==> src/rtl/rv_rr_arbiter.sv <==
// ---------------------------------------------------------------------------
// rv_rr_arbiter
//
// Round-robin arbiter that merges NUM_PORTS ready/valid requesters onto one
// registered ready/valid output channel. A packet spans one or more beats,
// and its final beat has last=1. Once the first beat of a multi-beat packet
// is granted, the arbiter locks onto that port until the last beat passes.
// No other port can inject beats while the lock is held. The output side is
// a single-entry forward buffer. It sustains one beat per cycle, adds one
// cycle of latency, and drives the output registers with no combinational
// path to them.
//
// Handshake semantics (all channels):
//   A beat transfers on a rising clock edge where valid and ready are both
//   high. A source that raises valid keeps data/last stable until that edge.
//   Ready may depend combinationally on valid. Valid never depends on ready.
//
// Ports:
//   clock_port         in   clock, all state updates on the rising edge
//   reset_port         in   asynchronous active-high reset
//   input_port_data    in   packed payloads, port i at [i*DATA_WIDTH +: DATA_WIDTH]
//   input_port_last    in   per-port end-of-packet flag
//   input_port_valid   in   per-port valid
//   input_port_ready   out  per-port ready (at most one bit set)
//   output_port_data   out  registered payload
//   output_port_last   out  registered end-of-packet flag
//   output_port_id     out  index of the port that sourced the buffered beat
//   output_port_valid  out  registered valid
//   output_port_ready  in   downstream ready
//   dbg_locked_o       out  1 while a multi-beat packet holds the lock
//   dbg_rr_ptr_o       out  round-robin pointer (highest-priority port in IDLE)
//   dbg_lock_id_o      out  port that owns the lock (meaningful when locked)
// ---------------------------------------------------------------------------
module rv_rr_arbiter #(
    parameter int NUM_PORTS  = 4,
    parameter int DATA_WIDTH = 8,
    parameter int ID_WIDTH   = $clog2(NUM_PORTS)
) (
    input  logic                            clock_port,
    input  logic                            reset_port,
    input  logic [NUM_PORTS*DATA_WIDTH-1:0] input_port_data,
    input  logic [NUM_PORTS-1:0]            input_port_last,
    input  logic [NUM_PORTS-1:0]            input_port_valid,
    output logic [NUM_PORTS-1:0]            input_port_ready,
    output logic [DATA_WIDTH-1:0]           output_port_data,
    output logic                            output_port_last,
    output logic [ID_WIDTH-1:0]             output_port_id,
    output logic                            output_port_valid,
    input  logic                            output_port_ready,
    output logic                            dbg_locked_o,
    output logic [ID_WIDTH-1:0]             dbg_rr_ptr_o,
    output logic [ID_WIDTH-1:0]             dbg_lock_id_o
);

    // -----------------------------------------------------------------------
    // State
    // -----------------------------------------------------------------------
    typedef enum logic {
        ST_IDLE   = 1'b0,
        ST_LOCKED = 1'b1
    } state_t;

    state_t                  state_q,     state_d;
    logic [ID_WIDTH-1:0]     rr_ptr_q,    rr_ptr_d;
    logic [ID_WIDTH-1:0]     lock_id_q,   lock_id_d;
    logic                    buf_valid_q, buf_valid_d;
    logic [DATA_WIDTH-1:0]   buf_data_q,  buf_data_d;
    logic                    buf_last_q,  buf_last_d;
    logic [ID_WIDTH-1:0]     buf_id_q,    buf_id_d;

    // -----------------------------------------------------------------------
    // Selection
    // -----------------------------------------------------------------------
    logic                    accept;
    logic                    sel_found;
    logic [ID_WIDTH-1:0]     sel_idx;
    logic [DATA_WIDTH-1:0]   sel_data;
    logic                    sel_last;
    logic                    sel_valid;
    logic                    transfer;
    int                      cand;

    // The buffer can take a new beat when it is empty, or when its current
    // beat leaves this same cycle.
    assign accept = ~buf_valid_q | output_port_ready;

    // In IDLE the arbiter scans from rr_ptr upward and wraps at NUM_PORTS.
    // The first valid port it finds wins. In LOCKED the lock owner is
    // selected unconditionally, even while it is idle, so no other port can
    // slip a beat into the middle of the packet.
    always_comb begin : select_port
        sel_found = 1'b0;
        sel_idx   = '0;
        cand      = 0;
        if (state_q == ST_LOCKED) begin
            sel_found = 1'b1;
            sel_idx   = lock_id_q;
        end else begin
            for (int k = 0; k < NUM_PORTS; k++) begin
                cand = int'(rr_ptr_q) + k;
                if (cand >= NUM_PORTS) begin
                    cand = cand - NUM_PORTS;
                end
                for (int i = 0; i < NUM_PORTS; i++) begin
                    if (!sel_found && (i == cand) && input_port_valid[i]) begin
                        sel_found = 1'b1;
                        sel_idx   = ID_WIDTH'(i);
                    end
                end
            end
        end
    end

    // Mux the selected port's beat onto the buffer-load path.
    always_comb begin : select_beat
        sel_data  = '0;
        sel_last  = 1'b0;
        sel_valid = 1'b0;
        for (int i = 0; i < NUM_PORTS; i++) begin
            if (int'(sel_idx) == i) begin
                sel_data  = input_port_data[i*DATA_WIDTH +: DATA_WIDTH];
                sel_last  = input_port_last[i];
                sel_valid = input_port_valid[i];
            end
        end
    end

    // Only the selected port sees ready. In LOCKED the owner sees ready even
    // while its valid is low, which is legal because ready may lead valid.
    always_comb begin : drive_ready
        input_port_ready = '0;
        for (int i = 0; i < NUM_PORTS; i++) begin
            input_port_ready[i] = accept & sel_found & (int'(sel_idx) == i);
        end
    end

    assign transfer = accept & sel_found & sel_valid;

    // -----------------------------------------------------------------------
    // Next-state logic
    // -----------------------------------------------------------------------
    always_comb begin : next_state
        state_d     = state_q;
        rr_ptr_d    = rr_ptr_q;
        lock_id_d   = lock_id_q;
        buf_valid_d = buf_valid_q;
        buf_data_d  = buf_data_q;
        buf_last_d  = buf_last_q;
        buf_id_d    = buf_id_q;

        if (transfer) begin
            // A new beat overwrites the buffer. If the old beat drains in the
            // same cycle, valid stays high and the channel runs at full rate.
            buf_valid_d = 1'b1;
            buf_data_d  = sel_data;
            buf_last_d  = sel_last;
            buf_id_d    = sel_idx;
            if (sel_last) begin
                // End of packet: release the lock and give priority to the
                // port after the one just served.
                state_d = ST_IDLE;
                if (sel_idx == ID_WIDTH'(NUM_PORTS - 1)) begin
                    rr_ptr_d = '0;
                end else begin
                    rr_ptr_d = sel_idx + 1'b1;
                end
            end else begin
                state_d   = ST_LOCKED;
                lock_id_d = sel_idx;
            end
        end else if (output_port_ready) begin
            // Drain only. The payload registers keep their last contents.
            buf_valid_d = 1'b0;
        end
    end

    // -----------------------------------------------------------------------
    // Registers
    // -----------------------------------------------------------------------
    always_ff @(posedge clock_port or posedge reset_port) begin : regs
        if (reset_port) begin
            state_q     <= ST_IDLE;
            rr_ptr_q    <= '0;
            lock_id_q   <= '0;
            buf_valid_q <= 1'b0;
            buf_data_q  <= '0;
            buf_last_q  <= 1'b0;
            buf_id_q    <= '0;
        end else begin
            state_q     <= state_d;
            rr_ptr_q    <= rr_ptr_d;
            lock_id_q   <= lock_id_d;
            buf_valid_q <= buf_valid_d;
            buf_data_q  <= buf_data_d;
            buf_last_q  <= buf_last_d;
            buf_id_q    <= buf_id_d;
        end
    end

    // -----------------------------------------------------------------------
    // Outputs
    // -----------------------------------------------------------------------
    assign output_port_valid = buf_valid_q;
    assign output_port_data  = buf_data_q;
    assign output_port_last  = buf_last_q;
    assign output_port_id    = buf_id_q;

    assign dbg_locked_o  = (state_q == ST_LOCKED);
    assign dbg_rr_ptr_o  = rr_ptr_q;
    assign dbg_lock_id_o = lock_id_q;

endmodule

==> config.mk <==
export PLATFORM = asap7
export DESIGN_NAME = rv_rr_arbiter
export DESIGN_NICKNAME = d
export VERILOG_FILES = /design/src/rtl/rv_rr_arbiter.sv
export SDC_FILE = /design/constraint.sdc
export NUM_CORES = 1
export LEC_CHECK = 0
export ABC_AREA = 0
export BUFFER_PORTS_ARGS = -buffer_cell BUFx2_ASAP7_75t_R
export CAP_MARGIN = 20
export CORE_ASPECT_RATIO = 1.4
export CORE_MARGIN = 1.2
export CORE_UTILIZATION = 50
export CORNER = BC
export CTS_CLUSTER_DIAMETER = 10
export DETAILED_ROUTE_END_ITERATION = 12
export PLACE_DENSITY = 0.88
export SYNTH_ARGS = -nofsm -noshare
export SYNTH_HDL_FRONTEND = slang
export SYNTH_SLANG_ARGS = --single-unit
export TNS_END_PERCENT = 100
==> constraint.sdc <==
# times in ps, capacitances in fF
create_clock -name clock_port -period 530 [get_ports clock_port]
set_clock_uncertainty 20 [all_clocks]
set_input_delay 132.5 -clock clock_port [delete_from_list [all_inputs] [get_ports clock_port]]
set_output_delay 132.5 -clock clock_port [all_outputs]
set_load 1 [all_outputs]
==> reports/metrics.csv <==
metric,value,unit
status,finished clean,
CTS Hold Bufs,0,
register area share after synthesis,28.1,%
max_cap viols,0,
Slew Limit Fails,0,
DR pass1 iterations,2,
Overall Global Routing Usage,7.64,%
Die Wd,8.12,um
Sink Count,17,
Hold WS,18.3,ps
TNS Setup,0,ps
Final Hold Fails,0,
Non-Filler Instances,328,
total grt overflow,0,
Via density,6.16,
Post-synth top flop,DFFASRHQNx1,
maximum vdd drop,8.70,mV
Root Buffer,BUFx2,
max incr delay on CP,43,ps
WL per Instance,1.58,um
flop-to-flop setup slack,185,ps
CP top delay family,simple AND/OR/NAND/NOR gates,
Slew HR,67.0,%
placed insts,324,
Hold Path Class,flip-flop to flip-flop,
"Req. time, crit path",378,ps
Slew @ Worst Pin,106,ps
Synth cell types,34,
Worst-Skew Late Latency,34,ps
crit path DAT,315,ps
Yosys reg bits,17,
Leakage,15.3,nW
mapped cell area,22.9,um2
first-pass GRT wire length,864,um
initial DRC count,27,
CP Launch Type,primary input,
H-tree depth,1,
Avg Synthesized Cell Area,0.115,um2
Final HPWL DP,429,um
RSZ-0062 raised after global routing,no,
Crit. End Element,output pin,
largest net degree at the start of global routing,33,
ant diodes,0,
ys async rst share,100,%
Crit Path Category,primary input to output pin,
CP bufs+invs,2,
power density over the cells,17700,mW/mm2
synth-to-layout area growth,27.0,%
post-CTS setup buffer count,0,
Synth Warn #,1,
nets,314,
Post-Syn Instances,200,
Post-DRT Antenna Nets,0,
CTS buffer count,3,
Tmin final,468,ps
Core ar.,44.4,um2
clock transition at the registers of the reported paths,22,ps
FMAX,2.14,GHz
die height,10.4,um
CTS tree,done,
fin crit share,88.2,%
post-CTS sizing,0,
DR DRC count,0,
IO Count,64,
die area,84.6,um2
"Slowest-stage cell, CP",OR5x1,
share of post-route cells with drive strength above 1,41.5,%
CTS max path bufs,2,
Crit Path Max Fanout,13,
Initial Utilization,51.6,%
via count,2022,
port bufs,63,
vias in the first global route,1997,
std cell rows,29,
crit-path cells,"BUFx2, OR2x2, OR5x1, AND3x1, NAND2x1, AND2x2, AND3x1, BUFx2",
final setup violating endpoints,0,
fillers,262,
routed wire length,519,um
RD Place Congestion,0.493,
## per-layer routing
metal,track usage (%),vias up,part of all wire [%],wire [um]
M2,14.5,1049,32,167
M5,4.74,0,9.6,50
M6,0,0,0,0
M3,16.4,122,50,262
M7,0,-,0,0
M4,1.44,40,7.5,39
M1,-,811,-,-
## cell type report
| type | count | area [um2] | area share, % |
|---|---|---|---|
| clock buffer | 4 | 0.452 | 1.55 |
| inverter | 39 | 1.75 | 6.01 |
| multi-input combinational | 129 | 13.4 | 45.9 |
| sequential | 17 | 6.44 | 22.1 |
| tap | 58 | 1.69 | 5.81 |
| tie | 17 | 0.744 | 2.55 |
| timing repair buffer | 64 | 4.68 | 16.1 |
## cells in the mapped netlist (5+ instances only)
| master | count | area share (%) |
|---|---|---|
| DFFASRHQNx1 | 17 | 28 |
| OA21x2 | 9 | 4.0 |
| AND2x2 | 5 | 1.9 |
| BUFx2 | 9 | 2.9 |
| NAND2x1 | 27 | 10 |
| AO21x1 | 9 | 3.4 |
| INVx1 | 37 | 7.1 |
| OR3x1 | 14 | 5.3 |
| OAI21x1 | 9 | 4.6 |
| OA211x2 | 17 | 8.7 |
| AND3x1 | 6 | 2.3 |
## worst paths after layout
kind,start,to,depth (start not counted)
setup / recovery,input_port_valid[0],input_port_ready[3],8
hold / removal,output_port_data[3],output_port_data[3],1
setup reg to reg,dbg_rr_ptr_o[1],output_port_data[1],9
hold reg to reg,output_port_data[3],output_port_data[3],1
max in group asynchronous,reset_port,output_port_data[3],2
min in group asynchronous,reset_port,output_port_data[5],2
## per-stage QoR
| stage | power [W] | instance area [um2] | setup WS, ps | util (%) |
|---|---|---|---|---|
| finish | 0.000516 | 29.1 | 62.3 | 65.6 |
| global route | 0.000538 | 29.1 | 55.7 | 65.6 |
| CTS | 0.000516 | 29.1 | 63.2 | 65.6 |
| detailed placement | 0.000480 | 28.7 | 63.2 | 64.6 |
| global placement | 0.000478 | 28.7 | 66.3 | 64.6 |
| floorplan | 0.000446 | 23.6 | 93.8 | - |
## power by group
group	leakage, nW	internal, W	total, W	switching (W)
sequential	2.03	0.0000884	0.000117	0.0000290
clock	0.359	0.0000204	0.0000364	0.0000160
combinational	12.9	0.000178	0.000362	0.000184
total	15.3	0.000287	0.000516	0.000229
## registers in the layout (all words and copies together) (netlist names)
name,cells
dbg_locked_o,1
output_port_valid,1
dbg_lock_id_o,2
output_port_last,1
output_port_data,8
output_port_id,2
dbg_rr_ptr_o,2
## cell usage in the layout (no fill, tap or decap), drive strengths merged, types with 3 or more instances in the layout
cell type   n
AND2        5
AND3        6
AND4        3
AO21        9
AO221       4
BUF        68
DFFASRHQN  17
INV        39
MAJ         4
NAND2      27
OA21        9
OA211      17
OAI21       9
OR3        14
OR4         4
TIEHI      17
## kinds of logic after synthesis
group	count (synthesis)	share of synthesized area (%)
DFF	17	28.1
buffers and inverters	53	13.4
other	1	0.191
adders and majority gates	4	2.29
xor gates and xnor gates	1	0.700
and+or+nand+nor	68	27.3
AOI/OAI and AO/OA	56	28.0
Note: power is estimated with default switching activity, not from simulation.
